This design was run with a modified .lib file in place of the original IHP SG13G2 PDK's. Gate delays, capacitances and power were changed (see the excerpt below), so these are not the results of the original IHP SG13G2. The PDK's .lef, .gds and wire RC files are unchanged.

## src/rtl/wd_pkg.sv

```systemverilog
`default_nettype none
// ============================================================================
// Module : wd_pkg -- shared state, fail-code and register-offset definitions
// Rev    : 1.0
// ============================================================================
package wd_pkg;

  typedef enum logic [1:0] {
    ST_DIS    = 2'b00,
    ST_CLOSED = 2'b01,
    ST_OPEN   = 2'b10,
    ST_FAIL   = 2'b11
  } wd_state_e;

  localparam logic [1:0] FL_NONE    = 2'b00;
  localparam logic [1:0] FL_EARLY   = 2'b01;
  localparam logic [1:0] FL_TIMEOUT = 2'b10;
  localparam logic [1:0] FL_BADKEY  = 2'b11;

  localparam logic [1:0] REG_CTRL       = 2'd0;
  localparam logic [1:0] REG_CLOSED_LEN = 2'd1;
  localparam logic [1:0] REG_OPEN_LEN   = 2'd2;
  localparam logic [1:0] REG_SERVICE    = 2'd3;

endpackage
`default_nettype wire

```

## src/rtl/wd_channel.sv

```systemverilog
`default_nettype none
// ============================================================================
// Module : wd_channel -- one windowed watchdog: config regs, FSM, counter
// Rev    : 1.0
// ============================================================================
module wd_channel
  import wd_pkg::*;
#(
  parameter int          CW  = 16,
  parameter int          DW  = 16,
  parameter logic [15:0] KEY = 16'hA5C3
) (
  input  logic          clk,
  input  logic          rst_n,
  input  logic          i_wr,
  input  logic [1:0]    i_reg,
  input  logic [DW-1:0] i_data,
  output logic          o_fail,
  output logic [1:0]    o_code
);

  wd_state_e     r_state;
  wd_state_e     w_nxt_state;
  logic [CW-1:0] r_cnt;
  logic [CW-1:0] w_nxt_cnt;
  logic [CW-1:0] r_closed_len;
  logic [CW-1:0] r_open_len;
  logic [CW-1:0] w_len;
  logic [1:0]    r_code;
  logic [1:0]    w_nxt_code;
  logic          r_lock;
  logic          w_cfg_wr;
  logic          w_ctrl_wr;
  logic          w_srv_wr;
  logic          w_key_ok;
  logic          w_enable;

  assign w_cfg_wr  = i_wr && !r_lock && (r_state != ST_FAIL);
  assign w_ctrl_wr = w_cfg_wr && (i_reg == REG_CTRL);
  assign w_srv_wr  = i_wr && (i_reg == REG_SERVICE);
  assign w_key_ok  = (i_data[15:0] == KEY);
  assign w_enable  = i_data[0];
  // A zero length would make the window degenerate; clamp it to one cycle.
  assign w_len     = (i_data[CW-1:0] == '0) ? CW'(1) : i_data[CW-1:0];

  always_ff @(posedge clk or negedge rst_n) begin
    if (!rst_n) begin
      r_lock       <= 1'b0;
      r_closed_len <= '1;
      r_open_len   <= '1;
    end else if (w_cfg_wr) begin
      case (i_reg)
        REG_CTRL:       r_lock       <= i_data[1];
        REG_CLOSED_LEN: r_closed_len <= w_len;
        REG_OPEN_LEN:   r_open_len   <= w_len;
        default:        ;
      endcase
    end
  end

  always_ff @(posedge clk or negedge rst_n) begin
    if (!rst_n) begin
      r_state <= ST_DIS;
      r_cnt   <= '0;
      r_code  <= FL_NONE;
    end else begin
      r_state <= w_nxt_state;
      r_cnt   <= w_nxt_cnt;
      r_code  <= w_nxt_code;
    end
  end

  always_comb begin
    w_nxt_state = r_state;
    w_nxt_cnt   = r_cnt;
    w_nxt_code  = r_code;
    case (r_state)
      ST_DIS: begin
        if (w_ctrl_wr && w_enable) begin
          w_nxt_state = ST_CLOSED;
          w_nxt_cnt   = r_closed_len - CW'(1);
        end
      end
      ST_CLOSED: begin
        if (w_ctrl_wr && !w_enable) begin
          w_nxt_state = ST_DIS;
          w_nxt_cnt   = '0;
        end else if (w_srv_wr) begin
          w_nxt_state = ST_FAIL;
          w_nxt_code  = w_key_ok ? FL_EARLY : FL_BADKEY;
        end else if (r_cnt == '0) begin
          w_nxt_state = ST_OPEN;
          w_nxt_cnt   = r_open_len - CW'(1);
        end else begin
          w_nxt_cnt = r_cnt - CW'(1);
        end
      end
      ST_OPEN: begin
        // A good key on the last open cycle still counts as a service.
        if (w_ctrl_wr && !w_enable) begin
          w_nxt_state = ST_DIS;
          w_nxt_cnt   = '0;
        end else if (w_srv_wr && w_key_ok) begin
          w_nxt_state = ST_CLOSED;
          w_nxt_cnt   = r_closed_len - CW'(1);
        end else if (w_srv_wr) begin
          w_nxt_state = ST_FAIL;
          w_nxt_code  = FL_BADKEY;
        end else if (r_cnt == '0) begin
          w_nxt_state = ST_FAIL;
          w_nxt_code  = FL_TIMEOUT;
        end else begin
          w_nxt_cnt = r_cnt - CW'(1);
        end
      end
      default: ;
    endcase
  end

  assign o_fail = (r_state == ST_FAIL);
  assign o_code = r_code;

endmodule
`default_nettype wire

```

## src/rtl/multi_channel_watchdog.sv

```systemverilog
`default_nettype none
// ============================================================================
// Module : multi_channel_watchdog -- NCH windowed watchdogs, address decode
//          and a one-shot system reset pulser
// Rev    : 1.0
// ============================================================================
module multi_channel_watchdog
  import wd_pkg::*;
#(
  parameter int          NCH    = 4,
  parameter int          CW     = 16,
  parameter logic [15:0] KEY    = 16'hA5C3,
  parameter int          RSTLEN = 64
) (
  input  logic                             clk,
  input  logic                             rst_n,
  input  logic                             i_wren,
  input  logic [$clog2(NCH)+1:0]           i_abus,
  input  logic [((CW > 16) ? CW : 16)-1:0] i_dbus,
  output logic                             o_rstout,
  output logic [NCH-1:0]                   o_wdfail,
  output logic [2*NCH-1:0]                 o_flstat
);

  localparam int c_aw = $clog2(NCH) + 2;
  localparam int c_dw = (CW > 16) ? CW : 16;

  logic [c_aw-1:0] w_chan;
  logic            r_fired;
  logic            r_rstout;
  logic [15:0]     r_pcnt;

  // Channel indices at or above NCH never match any generated channel.
  assign w_chan = i_abus >> 2;

  generate
    for (genvar i = 0; i < NCH; i++) begin : g_ch
      wd_channel #(
        .CW  (CW),
        .DW  (c_dw),
        .KEY (KEY)
      ) u_ch (
        .clk    (clk),
        .rst_n  (rst_n),
        .i_wr   (i_wren && (w_chan == c_aw'(i))),
        .i_reg  (i_abus[1:0]),
        .i_data (i_dbus),
        .o_fail (o_wdfail[i]),
        .o_code (o_flstat[2*i +: 2])
      );
    end
  endgenerate

  // One pulse per reset epoch: r_fired blocks retriggering by later fails.
  always_ff @(posedge clk or negedge rst_n) begin
    if (!rst_n) begin
      r_fired  <= 1'b0;
      r_rstout <= 1'b0;
      r_pcnt   <= '0;
    end else if (!r_fired) begin
      if (|o_wdfail) begin
        r_fired  <= 1'b1;
        r_rstout <= 1'b1;
        r_pcnt   <= 16'(RSTLEN - 1);
      end
    end else if (r_rstout) begin
      if (r_pcnt == '0) begin
        r_rstout <= 1'b0;
      end else begin
        r_pcnt <= r_pcnt - 16'd1;
      end
    end
  end

  assign o_rstout = r_rstout;

endmodule
`default_nettype wire

```

## config.mk

```make
export PLATFORM = ihp-sg13g2
export DESIGN_NAME = multi_channel_watchdog
export DESIGN_NICKNAME = d
export VERILOG_FILES = /design/src/rtl/wd_pkg.sv /design/src/rtl/wd_channel.sv /design/src/rtl/multi_channel_watchdog.sv
export SDC_FILE = /design/constraint.sdc
export NUM_CORES = 1
export LEC_CHECK = 0
export BUFFER_PORTS_ARGS = -buffer_cell sg13g2_buf_2
export CORE_UTILIZATION = 45
export CTS_BUF_LIST = sg13g2_buf_8
export CTS_CLUSTER_SIZE = 7
export DETAILED_ROUTE_END_ITERATION = 10
export LIB_FILES = /design/modified/sg13g2_stdcell_typ_1p20V_25C.lib
export PLACE_DENSITY = 0.67
export SLEW_MARGIN = 10
export SYNTH_ARGS = -nofsm -noshare
export SYNTH_HDL_FRONTEND = slang
export SYNTH_SLANG_ARGS = --single-unit
```

## constraint.sdc

```tcl
create_clock -name clk -period 3.4 [get_ports clk]
set_input_delay 0.68 -clock clk [delete_from_list [all_inputs] [get_ports clk]]
set_output_delay 0.68 -clock clk [all_outputs]
set_load 0.01 [all_outputs]
```

## ihp-sg13g2_excerpts/config.mk

```make
# Excerpt of ihp-sg13g2/config.mk
# The design's config.mk overrides what is set with ?=.
export DONT_USE_CELLS += \
sg13g2_lgcp_1 \
sg13g2_sighold \
sg13g2_slgcp_1 \
sg13g2_dfrbp_2
export IO_PLACER_V ?= Metal2
export IO_PLACER_H ?= Metal3
export MIN_ROUTING_LAYER    ?= Metal2
export MAX_ROUTING_LAYER    ?= Metal5
```

## ihp-sg13g2_excerpts/tech.lef

```lef
# Excerpt of ihp-sg13g2/lef/sg13g2_tech.lef
LAYER Metal1
  TYPE ROUTING ;
  DIRECTION HORIZONTAL ;
  PITCH 0.42 ;
  WIDTH 0.16 ;
END Metal1
LAYER Metal2
  TYPE ROUTING ;
  DIRECTION VERTICAL ;
  PITCH 0.48 ;
  WIDTH 0.20 ;
END Metal2
LAYER Metal3
  TYPE ROUTING ;
  DIRECTION HORIZONTAL ;
  PITCH 0.42 ;
  WIDTH 0.20 ;
END Metal3
LAYER Metal4
  TYPE ROUTING ;
  DIRECTION VERTICAL ;
  PITCH 0.48 ;
  WIDTH 0.20 ;
END Metal4
LAYER Metal5
  TYPE ROUTING ;
  DIRECTION HORIZONTAL ;
  PITCH 0.42 ;
  WIDTH 0.20 ;
END Metal5
# Excerpt of ihp-sg13g2/lef/sg13g2_stdcell.lef
SITE CoreSite
  CLASS CORE ;
  SIZE 0.48 BY 3.78 ;
END CoreSite
```

## ihp-sg13g2_excerpts/setRC.tcl

```tcl
# Excerpt of ihp-sg13g2/setRC.tcl
# kohm/um and pF/um, for estimates until the routed wires are extracted.
set_layer_rc -layer Metal2 -resistance 2.53519E-03 -capacitance 1.69121E-04
set_layer_rc -layer Metal3 -resistance 1.54329E-03 -capacitance 1.82832E-04
set_layer_rc -layer Metal4 -resistance 6.31424E-04 -capacitance 1.66454E-04
set_layer_rc -layer Metal5 -resistance 6.84051E-04 -capacitance 8.57431E-05
set_wire_rc -signal -resistance 2.07259E-03 -capacitance 1.73072E-04
set_wire_rc -clock -resistance 2.48603E-03 -capacitance 1.44812E-04
```

## ihp-sg13g2_excerpts/modified/cells.lib

```liberty
/* Modified .lib (not the original IHP SG13G2 values) */
/* An excerpt, not the whole library; the values are the modified ones that the flow read. It holds,
   for a selection of cell families, the type with the most instances after synthesis. Some cells of
   the worst setup path after synthesis are included. Some of that path's arcs have their delay
   table, with only the index points near the path's slews and loads. Of an arc's conditions, only
   those that set its delay on the path are kept. Further tables are examples, with their first few
   index points only. Everything else is left out. */
/* /design/modified/sg13g2_stdcell_typ_1p20V_25C.lib (modified) */
library (sg13g2_stdcell_typ_1p20V_25C) {
  delay_model : table_lookup;
  capacitive_load_unit (1,pf);
  leakage_power_unit : "1pW";
  time_unit : "1ns";
  voltage_unit : "1V";
  nom_voltage : 1.2;
  power_lut_template (POWER_7x7ds1) {
    variable_1 : input_transition_time;
    variable_2 : total_output_net_capacitance;
  }
  lu_table_template (TIMING_DELAY_7x7ds1) {
    variable_1 : input_net_transition;
    variable_2 : total_output_net_capacitance;
  }
  power_lut_template (passive_POWER_7x1ds1) {
    variable_1 : input_transition_time;
  }
  cell (sg13g2_a21oi_1) {
    area : 9.072;
    cell_leakage_power : 196.9;
    pin (Y) {
      direction : "output";
      function : "!((A1*A2)+B1)";
    }
    pin (A1) {
      direction : "input";
      capacitance : 0.00403865;
    }
    pin (A2) {
      direction : "input";
      capacitance : 0.00408632;
    }
    pin (B1) {
      direction : "input";
      capacitance : 0.00385691;
    }
  }
  cell (sg13g2_a221oi_1) {
    area : 14.5152;
    pin (Y) {
      direction : "output";
      function : "!((A1*A2)+(B1*B2)+C1)";
      timing () {
        related_pin : "B2";
        timing_sense : negative_unate;
        timing_type : combinational;
        when : "(A1 * !A2 * B1 * !C1)";
        cell_fall (TIMING_DELAY_7x7ds1) {
          index_1 ("0.0186, 0.0966");
          index_2 ("0.001, 0.0234, 0.039");
          values ( \
            "0.0359184, 0.104081, 0.150445", \
            "0.0576049, 0.131126, 0.177852" \
          );
        }
      }
    }
    pin (A1) {
      direction : "input";
      capacitance : 0.00397518;
    }
    pin (A2) {
      direction : "input";
      capacitance : 0.00402331;
    }
    pin (B1) {
      direction : "input";
      capacitance : 0.00391887;
    }
    pin (B2) {
      direction : "input";
      capacitance : 0.00404759;
    }
    pin (C1) {
      direction : "input";
      capacitance : 0.00382691;
    }
  }
  cell (sg13g2_and2_1) {
    area : 9.072;
    cell_leakage_power : 247.698;
    pin (X) {
      direction : "output";
      function : "(A*B)";
    }
    pin (A) {
      direction : "input";
      capacitance : 0.00371214;
    }
    pin (B) {
      direction : "input";
      capacitance : 0.00370274;
    }
  }
  cell (sg13g2_and4_1) {
    area : 14.5152;
    pin (X) {
      direction : "output";
      function : "(A*B*C*D)";
      timing () {
        related_pin : "A";
        timing_sense : positive_unate;
        timing_type : combinational;
        cell_rise (TIMING_DELAY_7x7ds1) {
          index_1 ("0.0966, 0.174, 0.3294");
          index_2 ("0.001, 0.0234");
          values ( \
            "0.0920704, 0.145544", \
            "0.107792, 0.161853", \
            "0.131528, 0.186877" \
          );
        }
      }
    }
    pin (A) {
      direction : "input";
      capacitance : 0.00345986;
    }
    pin (B) {
      direction : "input";
      capacitance : 0.00364385;
    }
    pin (C) {
      direction : "input";
      capacitance : 0.00363714;
    }
    pin (D) {
      direction : "input";
      capacitance : 0.00364876;
    }
  }
  cell (sg13g2_buf_1) {
    area : 7.2576;
    cell_leakage_power : 180.92;
    pin (X) {
      direction : "output";
      function : "A";
      timing () {
        related_pin : "A";
        timing_sense : positive_unate;
        timing_type : combinational;
        cell_fall (TIMING_DELAY_7x7ds1) {
          index_1 ("0.0186, 0.0966, 0.174");
          index_2 ("0.001, 0.0234, 0.039, 0.0648");
          values ( \
            "0.0479555, 0.0981808, 0.129924, 0.182153", \
            "0.077788, 0.129344, 0.161147, 0.213418", \
            "0.0959331, 0.148752, 0.180655, 0.233065" \
          );
        }
      }
    }
    pin (A) {
      direction : "input";
      capacitance : 0.00244446;
    }
  }
  cell (sg13g2_buf_2) {
    area : 9.072;
    pin (X) {
      direction : "output";
      function : "A";
      timing () {
        related_pin : "A";
        timing_sense : positive_unate;
        timing_type : combinational;
        cell_rise (TIMING_DELAY_7x7ds1) {
          index_1 ("0.0186, 0.0966, 0.174");
          index_2 ("0.001, 0.0468");
          values ( \
            "0.0510222, 0.114844", \
            "0.0850926, 0.149898", \
            "0.107137, 0.17329" \
          );
        }
      }
    }
    pin (A) {
      direction : "input";
      capacitance : 0.0028288;
    }
  }
  cell (sg13g2_dfrbpq_1) {
    area : 48.9888;
    cell_leakage_power : 1204.82;
    pin (Q) {
      direction : "output";
      function : "IQ";
      timing () {
        related_pin : "CLK";
        timing_sense : non_unate;
        timing_type : rising_edge;
        cell_rise (TIMING_DELAY_7x7ds1) {
          index_1 ("0.0186, 0.0966");
          index_2 ("0.001, 0.0234, 0.039");
          values ( \
            "0.101603, 0.144011, 0.172167", \
            "0.126024, 0.168806, 0.197037" \
          );
        }
      }
    }
    pin (CLK) {
      direction : "input";
      capacitance : 0.00351749;
      internal_power () {
        rise_power (passive_POWER_7x1ds1) {
          index_1 ("0.0186, 0.0966");
          values ( \
            "0.0173435, 0.016737" \
          );
        }
      }
    }
    pin (D) {
      direction : "input";
      capacitance : 0.00180292;
    }
    pin (RESET_B) {
      direction : "input";
      capacitance : 0.00646006;
    }
    ff (IQ,IQN) {
      clear : "RESET_B'";
      clocked_on : "CLK";
      next_state : "D";
    }
  }
  cell (sg13g2_inv_1) {
    area : 5.4432;
    cell_leakage_power : 154.358;
    pin (Y) {
      direction : "output";
      function : "!(A)";
      timing () {
        related_pin : "A";
        timing_sense : negative_unate;
        timing_type : combinational;
        cell_rise (TIMING_DELAY_7x7ds1) {
          index_1 ("0.0186, 0.0966");
          index_2 ("0.001, 0.0234, 0.039");
          values ( \
            "0.0168631, 0.0696155, 0.105072", \
            "0.0326634, 0.104451, 0.14132" \
          );
        }
      }
    }
    pin (A) {
      direction : "input";
      capacitance : 0.00392841;
    }
  }
  cell (sg13g2_mux2_1) {
    area : 18.144;
    cell_leakage_power : 359.655;
    pin (X) {
      direction : "output";
      function : "(!S*A0)+(S*A1)";
      timing () {
        related_pin : "A0";
        timing_sense : positive_unate;
        timing_type : combinational;
        cell_rise (TIMING_DELAY_7x7ds1) {
          index_1 ("0.0186, 0.0966, 0.174");
          index_2 ("0.001, 0.0234, 0.039");
          values ( \
            "0.0668757, 0.126655, 0.16423", \
            "0.0969375, 0.156998, 0.194655", \
            "0.117394, 0.178211, 0.215989" \
          );
        }
      }
    }
    pin (A0) {
      direction : "input";
      capacitance : 0.00269713;
    }
    pin (A1) {
      direction : "input";
      capacitance : 0.00279807;
    }
    pin (S) {
      direction : "input";
      capacitance : 0.0048988;
    }
  }
  cell (sg13g2_nand2_1) {
    area : 7.2576;
    cell_leakage_power : 202.302;
    pin (Y) {
      direction : "output";
      function : "!(A*B)";
      timing () {
        related_pin : "A";
        timing_sense : negative_unate;
        timing_type : combinational;
        cell_rise (TIMING_DELAY_7x7ds1) {
          index_1 ("0.0186, 0.0966");
          index_2 ("0.001, 0.0234, 0.039");
          values ( \
            "0.0190831, 0.0729627, 0.109281", \
            "0.0367127, 0.108791, 0.146404" \
          );
        }
      }
      internal_power () {
        related_pin : "B";
        rise_power (POWER_7x7ds1) {
          index_1 ("0.0186, 0.0966, 0.174");
          index_2 ("0.001, 0.0234");
          values ( \
            "0.00274295, 0.00295042", \
            "0.00252844, 0.002759", \
            "0.00269203, 0.00267228" \
          );
        }
      }
    }
    pin (A) {
      direction : "input";
      capacitance : 0.0040403;
    }
    pin (B) {
      direction : "input";
      capacitance : 0.00416937;
    }
  }
  cell (sg13g2_nor2_1) {
    area : 7.2576;
    cell_leakage_power : 235.503;
    pin (Y) {
      direction : "output";
      function : "!(A+B)";
      timing () {
        related_pin : "B";
        timing_sense : negative_unate;
        timing_type : combinational;
        cell_rise (TIMING_DELAY_7x7ds1) {
          index_1 ("0.0186, 0.0966");
          index_2 ("0.001, 0.0234, 0.039");
          values ( \
            "0.0205573, 0.0973727, 0.149627", \
            "0.0338246, 0.117849, 0.170161" \
          );
        }
      }
    }
    pin (A) {
      direction : "input";
      capacitance : 0.00450021;
    }
    pin (B) {
      direction : "input";
      capacitance : 0.00432021;
    }
  }
  cell (sg13g2_nor4_1) {
    area : 10.8864;
    pin (Y) {
      direction : "output";
      function : "!(A+B+C+D)";
      timing () {
        related_pin : "A";
        timing_sense : negative_unate;
        timing_type : combinational;
        cell_rise (TIMING_DELAY_7x7ds1) {
          index_1 ("0.0186, 0.0966, 0.174");
          index_2 ("0.001, 0.0234");
          values ( \
            "0.0672046, 0.221909", \
            "0.0818734, 0.23703", \
            "0.091647, 0.24823" \
          );
        }
      }
    }
    pin (A) {
      direction : "input";
      capacitance : 0.00442039;
    }
    pin (B) {
      direction : "input";
      capacitance : 0.00444444;
    }
    pin (C) {
      direction : "input";
      capacitance : 0.00439905;
    }
    pin (D) {
      direction : "input";
      capacitance : 0.00419223;
    }
  }
  cell (sg13g2_o21ai_1) {
    area : 9.072;
    cell_leakage_power : 191.226;
    pin (Y) {
      direction : "output";
      function : "!((A1+A2)*B1)";
      timing () {
        related_pin : "A2";
        timing_sense : negative_unate;
        timing_type : combinational;
        cell_rise (TIMING_DELAY_7x7ds1) {
          index_1 ("0.0186, 0.0966");
          index_2 ("0.001, 0.0234");
          values ( \
            "0.0473719, 0.175255", \
            "0.0711969, 0.204114" \
          );
        }
      }
      internal_power () {
        related_pin : "B1";
        rise_power (POWER_7x7ds1) {
          index_1 ("0.0186, 0.0966");
          index_2 ("0.001, 0.0234, 0.039");
          values ( \
            "0.00181245, 0.00236207, 0.00235391", \
            "0.00164831, 0.00210947, 0.00215118" \
          );
        }
      }
    }
    pin (A1) {
      direction : "input";
      capacitance : 0.00424815;
    }
    pin (A2) {
      direction : "input";
      capacitance : 0.00420916;
    }
    pin (B1) {
      direction : "input";
      capacitance : 0.00404413;
    }
  }
  cell (sg13g2_or2_1) {
    area : 9.072;
    cell_leakage_power : 220.598;
    pin (X) {
      direction : "output";
      function : "(A+B)";
      timing () {
        related_pin : "A";
        timing_sense : positive_unate;
        timing_type : combinational;
        cell_rise (TIMING_DELAY_7x7ds1) {
          index_1 ("0.0186, 0.0966");
          index_2 ("0.001, 0.0234, 0.039");
          values ( \
            "0.0281833, 0.0611705, 0.082887", \
            "0.0467652, 0.080014, 0.101757" \
          );
        }
      }
    }
    pin (A) {
      direction : "input";
      capacitance : 0.00246875;
    }
    pin (B) {
      direction : "input";
      capacitance : 0.00229712;
    }
  }
  cell (sg13g2_xor2_1) {
    area : 14.5152;
    cell_leakage_power : 450.953;
    pin (X) {
      direction : "output";
      function : "(A^B)";
      timing () {
        related_pin : "A";
        timing_sense : non_unate;
        timing_type : combinational;
        cell_rise (TIMING_DELAY_7x7ds1) {
          index_1 ("0.0186, 0.0966");
          index_2 ("0.001, 0.0234, 0.039");
          values ( \
            "0.0311249, 0.101054, 0.148947", \
            "0.04629, 0.118597, 0.166646" \
          );
        }
      }
    }
    pin (A) {
      direction : "input";
      capacitance : 0.00810083;
    }
    pin (B) {
      direction : "input";
      capacitance : 0.00724121;
    }
  }
}
```

The following results are with the modified .lib, not the original.
Yosys cells after proc, flatten, opt, wreduce, memory -nomap -nowiden. Cells that the tools add are included.

Register bits after elaboration: 230. Input bits: 23. Output and inout bits: 13. Logic and storage cells: 297.

Reductions and logical operators: 84. Eq/ne operators: 69. Muxes and demuxes: 104. Add/sub/neg operators: 13.

Operators by type and width (count): two-way mux 16 bit (37); subtractor 16 x 1 -> 16 bit, second input constant (13); one-hot mux 16 bit (3 select lines) (4); two-way mux 2 bit (49); zero test 16 bit (6); inequality test 2 bit, second input constant (17); logical AND 1 bit (32); == test 2 bit, second input constant (12); one-hot mux 2 bit (3 select lines) (4); AND reduction 2 bit (12); AND reduction 6 bit (4); inequality test 5 x 1 -> 1 bit, second input constant (4); AND reduction 5 bit (4); inequality test 2 x 1 -> 1 bit, second input constant (9); == test 16 bit, second input constant (1); inequality test 4 x 1 -> 1 bit, second input constant (4); inequality test 4 x 3 -> 1 bit, second input constant (4); inequality test 4 bit, second input constant (4); one-hot mux 2 bit (2 select lines) (4); AND reduction 4 bit (4); == test 2 x 1 -> 1 bit, second input constant (6); inequality test 3 x 1 -> 1 bit, second input constant (4); inequality test 3 bit, second input constant (4); nonzero test 3 bit (4); other kinds (7) (24).

Logic depth before layout (Yosys ltp).
Word-level depth: 8. Mapped depth: 11. Mapped depth without buffers: 8.

Hierarchy. From an unflattened synthesis, not the netlist that was laid out.

Cell total of the unflattened synthesis: 1893. Area total of the unflattened synthesis: 27924.0 um^2.

Modules (own cells, without submodules): wd_channel at g_ch[0].u_ch ... (times used 3, area each 6508.0 um^2, cells an instance 444, sequential area each 2596.4 um^2); wd_channel at g_ch[3].u_ch (times used 1, area each 6320.9 um^2, cells an instance 422, sequential area each 2596.4 um^2); multi_channel_watchdog (times used 1, area each 2079.2 um^2, cells an instance 139, sequential area each 881.8 um^2).

Worst setup path after synthesis. No wires, ideal clock.

Kind: input port to flip-flop. Start: input i_dbus[9] (netlist name). End: register g_ch[0].u_ch.r_cnt[10]. Data arrival time: 1765 ps. Required time: 3318 ps. Path buffers: 4. Setup time: 82 ps. Path slack: 1553 ps. Cell stages on the path: 10. Cells stage by stage: buf_1 -> nor4_1 -> and4_1 -> buf_4 -> buf_2 -> a21oi_1 -> nor2_1 -> buf_2 -> a221oi_1 -> o21ai_1.

Longest elaborated chain between the ends: 5. Elaborated cells on any way between the ends: 8. Classes of those cells: 3 x eq/ne; 3 x mux; 2 x reduce/logical.

Ends and longest elaborated chain: start, declared (line multi_channel_watchdog.sv:19) `input logic [((CW > 16) ? CW : 16)-1:0] i_dbus,`; == test 16 bit * (line wd_channel.sv:41) `assign w_key_ok = (i_data[15:0] == KEY);`; logical AND 1 bit * (line wd_channel.sv:103) `end else if (w_srv_wr && w_key_ok) begin`; two-way mux 16 bit (line wd_channel.sv:103); two-way mux 16 bit (line wd_channel.sv:100) `if (w_ctrl_wr && !w_enable) begin`; one-hot mux 16 bit (3 select lines) (line wd_channel.sv:77) `case (r_state)`; end signal, assigned (line wd_channel.sv:68) `r_cnt <= w_nxt_cnt;`; end, declared (line wd_channel.sv:24) `logic [CW-1:0] r_cnt;`.

Every way passes the cells marked *; elsewhere a longest branch is shown, timed or not. A chain may end at the register's enable or synchronous reset.

Worst setup path in the final report.
Start: input i_dbus[0] (netlist name). End: register g_ch[0].u_ch.r_cnt[12].

Longest elaborated chain between the ends: 5. Elaborated cells on any way between the ends: 14. Classes of those cells: 5 x eq/ne; 4 x mux; 5 x reduce/logical.

Ends and longest elaborated chain (line): == test 16 bit (wd_channel.sv:41); logical AND 1 bit (wd_channel.sv:103); two-way mux 16 bit (wd_channel.sv:103); two-way mux 16 bit (wd_channel.sv:100); one-hot mux 16 bit (3 select lines) (wd_channel.sv:77).

Several ways; a longest one is shown, not always the timed one.

Use of the excerpt's cells after synthesis.
Cells by type: o21ai_1 (count 280, area 2540.2 um^2); dfrbpq_1 (count 230, area 11267.4 um^2); nand2_1 (count 229, area 1662.0 um^2); buf_1 (count 138, area 1001.5 um^2); nor2_1 (count 117, area 849.1 um^2); a21oi_1 (count 61, area 553.4 um^2); xor2_1 (count 50, area 725.8 um^2); a221oi_1 (count 47, area 682.2 um^2); inv_1 (count 40, area 217.7 um^2); nor4_1 (count 31, area 337.5 um^2); and2_1 (count 24, area 217.7 um^2); buf_2 (count 20, area 181.4 um^2); or2_1 (count 15, area 136.1 um^2); and4_1 (count 11, area 159.7 um^2); mux2_1 (count 10, area 181.4 um^2); types not in the excerpt (18) (count 350, area 3937.5 um^2); total (count 1653, area 24650.7 um^2).

Slew, load and delay along the worst setup path after synthesis. No wires, ideal clock.

Kind: input port to flip-flop. Input arrival: 0.6800 ns.

Arc by arc: buf_1 (timing arc A -> X, edges fall -> fall, input transition 0.0000 ns, fanout 9, output load 0.0375 pF, arc delay 0.1195 ns); nor4_1 (timing arc A -> Y, edges fall -> rise, input transition 0.1108 ns, fanout 3, output load 0.0116 pF, arc delay 0.1570 ns); and4_1 (timing arc A -> X, edges rise -> rise, input transition 0.1491 ns, fanout 1, output load 0.0042 pF, arc delay 0.1104 ns); buf_4 (timing arc A -> X, edges rise -> rise, input transition 0.0292 ns, fanout 9, output load 0.0360 pF, arc delay 0.0956 ns); buf_2 (timing arc A -> X, edges rise -> rise, input transition 0.0479 ns, fanout 10, output load 0.0419 pF, arc delay 0.1212 ns); a21oi_1 (timing arc A1 -> Y, edges rise -> fall, input transition 0.0864 ns, fanout 2, output load 0.0087 pF, arc delay 0.0729 ns); nor2_1 (timing arc B -> Y, edges fall -> rise, input transition 0.0583 ns, fanout 7, output load 0.0278 pF, arc delay 0.1224 ns); buf_2 (timing arc A -> X, edges rise -> rise, input transition 0.1410 ns, fanout 10, output load 0.0413 pF, arc delay 0.1554 ns); a221oi_1 (timing arc B2 -> Y, edges rise -> fall, input transition 0.0865 ns, fanout 1, output load 0.0040 pF, arc delay 0.0645 ns); o21ai_1 (timing arc A2 -> Y, edges fall -> rise, input transition 0.0656 ns, fanout 1, output load 0.0018 pF, arc delay 0.0664 ns).

Data arrival time: 1.7652 ns. Required time: 3.3181 ns. Path slack: 1.5529 ns.

The following results are with the modified .lib, not the original.
==> impl_metrics.yaml <==
sta:
  fmax_mhz: 467
  slew_headroom_pct: 83.5
  finalHoldViolCount: 0
  layout_min_cycle_time_ns: 2.14
  fin_ws_ns: 1.26
  drv_fanout: 0
  finalSetupTns_ns: 0
  finalMaxSlewViolations: 0
  setup_viol: 0
  rsz0062_at_grt: "false"
  tightestPinTransition_ns: 0.415
  period_share_pct: 63.0
  fin_worst_skew_ns: 0.0108
synthesis:
  synthCells: 1653
  synth_nets: 1676
  avgSynthCellArea_um2: 14.9
  synth-seq-cells: 230
  synth_top_area_share_pct: 45.7
  synthTopCellsByArea: "dfrbpq_1 (46%), o21ai_1 (10%), nand2_1 (6.7%)"
  yosysSeqAreaShare_pct: 45.7
  synthFlopType: "dfrbpq_1"
  synth_top_area_cell: "dfrbpq_1"
  syn_area_um2: 24700
  ys_types: 33
  synth_warnings: 1
power:
  peakVddDrop_mv: 12.2
  power.density_nw_per_um2: 490
  p_total_mw: 12.7
  power_leakage_nw: 2880
place:
  place_inst: 1664
  post-dp-hpwl_um: 37000
  place.gp.congestion: 0.510
  pre_cts_ws_ns: 0.960
  io_buffers: 35
finish:
  final_common_cell: "o21ai_1"
  final_util_pct: 48.0
  finalNonFillerCells: 1714
  antenna_cells: 0
  fin_nets: 1731
  drive_above_1_share_pct: 5.78
  syn_to_final_growth_pct: 4.89
  final_cell_mix: "o21ai_1 (280), dfrbpq_1 (230), nand2_1 (229)"
grt:
  grt_pass1_vias: 11800
  antenna_found_initial: 0
  grt_start_max_net_pins: 9
  grt_pass1_wl_um: 76200
  grt.total_usage_pct: 8.75
  grt-ovfl-total: 0
outcome:
  status: "finished clean"
route:
  drtIter0Drc: 754
  first_pass_iters: 5
  final_antenna_net_count: 0
  totalWireLength_um: 48500
  vias: 11900
  drc_errors: 0
  vias_per_cell: 6.93
  wl_per_cell_um: 28.3
clocking:
  clockBufferDepth: 3
  cts-root-buf: "buf_8"
  cts_tree: "done"
  clk_latency_ns: 0.27
  clk_pin_slew_ns: 0.03
  postCtsHoldBufs: 0
  ctsHtreeMaxLevel: 3
  ctsResizeCount: 0
  numCtsBuffers: 42
  cts_setup_buffers: 0
  numClockSinks: 230
run:
  drv_cap: 0
floorplan:
  die_y_um: 269
  coreArea_um2: 53900
  io_pins: 36
  initial_core_util_pct: 45.7
  die_area_um2: 72400
  die_x_um: 269
  row_count: 61
  tap_cells: 0
setup_path:
  cpPeakStageDelay_ns: 0.23
  crit_path_top_delay_cell: "nor3_1"
  crit_fanout: 8
  cp-start-kind: "input pin"
  crit_path_frequent_cell: "buf_1"
  required_ns: 3.58
  crit_arrival_ns: 2.32
  endpoint_kind: "register"
  path_cells: "buf_2, nor3_1, buf_1, and4_1, nor4_1, a221oi_1, nand2_1, buf_1, buf_1, o21ai_1, o21ai_1"
  path_class: "input pin to register"
hold_path:
  min_path_type: "register to register"
## through the flow
| stage | hold WS (ns) | area (um^2) |
|---|---|---|
| 2_1_floorplan | 0.163 | 24700 |
| 3_3_place_gp | 0.170 | 24700 |
| 6_report | 0.174 | 25900 |
| 5_1_grt | 0.182 | 25900 |
| 3_5_place_dp | 0.171 | 24700 |
| 4_1_cts | 0.177 | 25900 |
## power breakdown
group	internal, mW	total, mW	switching (mW)
registers	7.61	8.33	0.716
logic	1.05	2.36	1.30
clock network	1.16	1.98	0.822
total	9.83	12.7	2.84
## logic make-up after synthesis
| kind of cell | share of synthesized area (%) |
|---|---|
| buffers and inverters | 6.18 |
| AND/OR/NAND/NOR | 22.8 |
| XOR/XNOR | 5.59 |
| flip-flops | 45.7 |
| AO/OA/AOI/OAI | 18.9 |
| multiplexers | 0.736 |
## cell type report
class | instances | area [um^2]
Clock buffer | 49 | 1160
Clock inverter | 1 | 5.44
Fill cell | 3196 | 28000
Inverter | 40 | 218
Multi-Input combinational cell | 1219 | 11900
Sequential cell | 230 | 11300
Timing Repair Buffer | 175 | 1350
## worst paths after layout
check | endpoint | startpoint | depth (start not counted) | slack, ns
worst max-delay path | g_ch[0].u_ch.r_cnt[12]$_DFFE_PN0P_ | i_dbus[0] | 11 | 1.26
worst min-delay path | r_pcnt[15]$_DFFE_PN0P_ | r_pcnt[15]$_DFFE_PN0P_ | 1 | 0.17
worst max register to register | g_ch[2].u_ch.r_cnt[7]$_DFFE_PN0P_ | g_ch[2].u_ch.r_cnt[0]$_DFFE_PN0P_ | 8 | 1.59
worst min register to register | r_pcnt[15]$_DFFE_PN0P_ | r_pcnt[15]$_DFFE_PN0P_ | 1 | 0.17
max in group asynchronous | r_pcnt[6]$_DFFE_PN0P_ | rst_n | 5 | 1.93
min in group asynchronous | g_ch[3].u_ch.r_open_len[11]$_DFFE_PN1P_ | rst_n | 1 | 0.59
## Yosys cell counts (2+ instances only)
cell,count
o21ai_1,280
dfrbpq_1,230
nand2_1,229
buf_1,138
nor2_1,117
a21oi_1,61
xor2_1,50
a221oi_1,47
nor3_1,45
xnor2_1,45
a22oi_1,41
nand3_1,41
inv_1,40
nand4_1,40
nand2b_1,36
a21o_1,34
nor2b_1,31
nor4_1,31
and2_1,24
buf_2,20
or2_1,15
and4_1,11
mux2_1,10
nand3b_1,6
nor4_2,6
or3_1,6
or4_1,6
and3_1,4
buf_8,4
buf_4,2
## registers in the layout, summed over array words and instances (netlist names)
register,cells
r_pcnt,16
g_ch.u_ch.r_cnt,64
g_ch.u_ch.r_open_len,64
g_ch.u_ch.r_closed_len,64
g_ch.u_ch.r_lock,4
o_rstout,1
g_ch.u_ch.r_state,8
g_ch.u_ch.o_code,8
r_fired,1
## routing by layer
metal | part of all wire [%] | global-route usage [%] | wire length [um] | vias to the layer above
Metal5 | 0.21 | 0.0618 | 102 | -
Metal4 | 3.0 | 0.213 | 1450 | 8
Metal3 | 47 | 14.9 | 22800 | 247
Metal2 | 50 | 20.4 | 24100 | 5556
Metal1 | - | - | - | 6060
## worst max-delay path: cells and delay by family
| kind | cells | cell delay [ns] |
|---|---|---|
| compound gates | 3 | 0.28 |
| simple gates | 4 | 0.67 |
| buf+inv | 4 | 0.70 |
No activity file was read; power rests on OpenSTA's default activity.
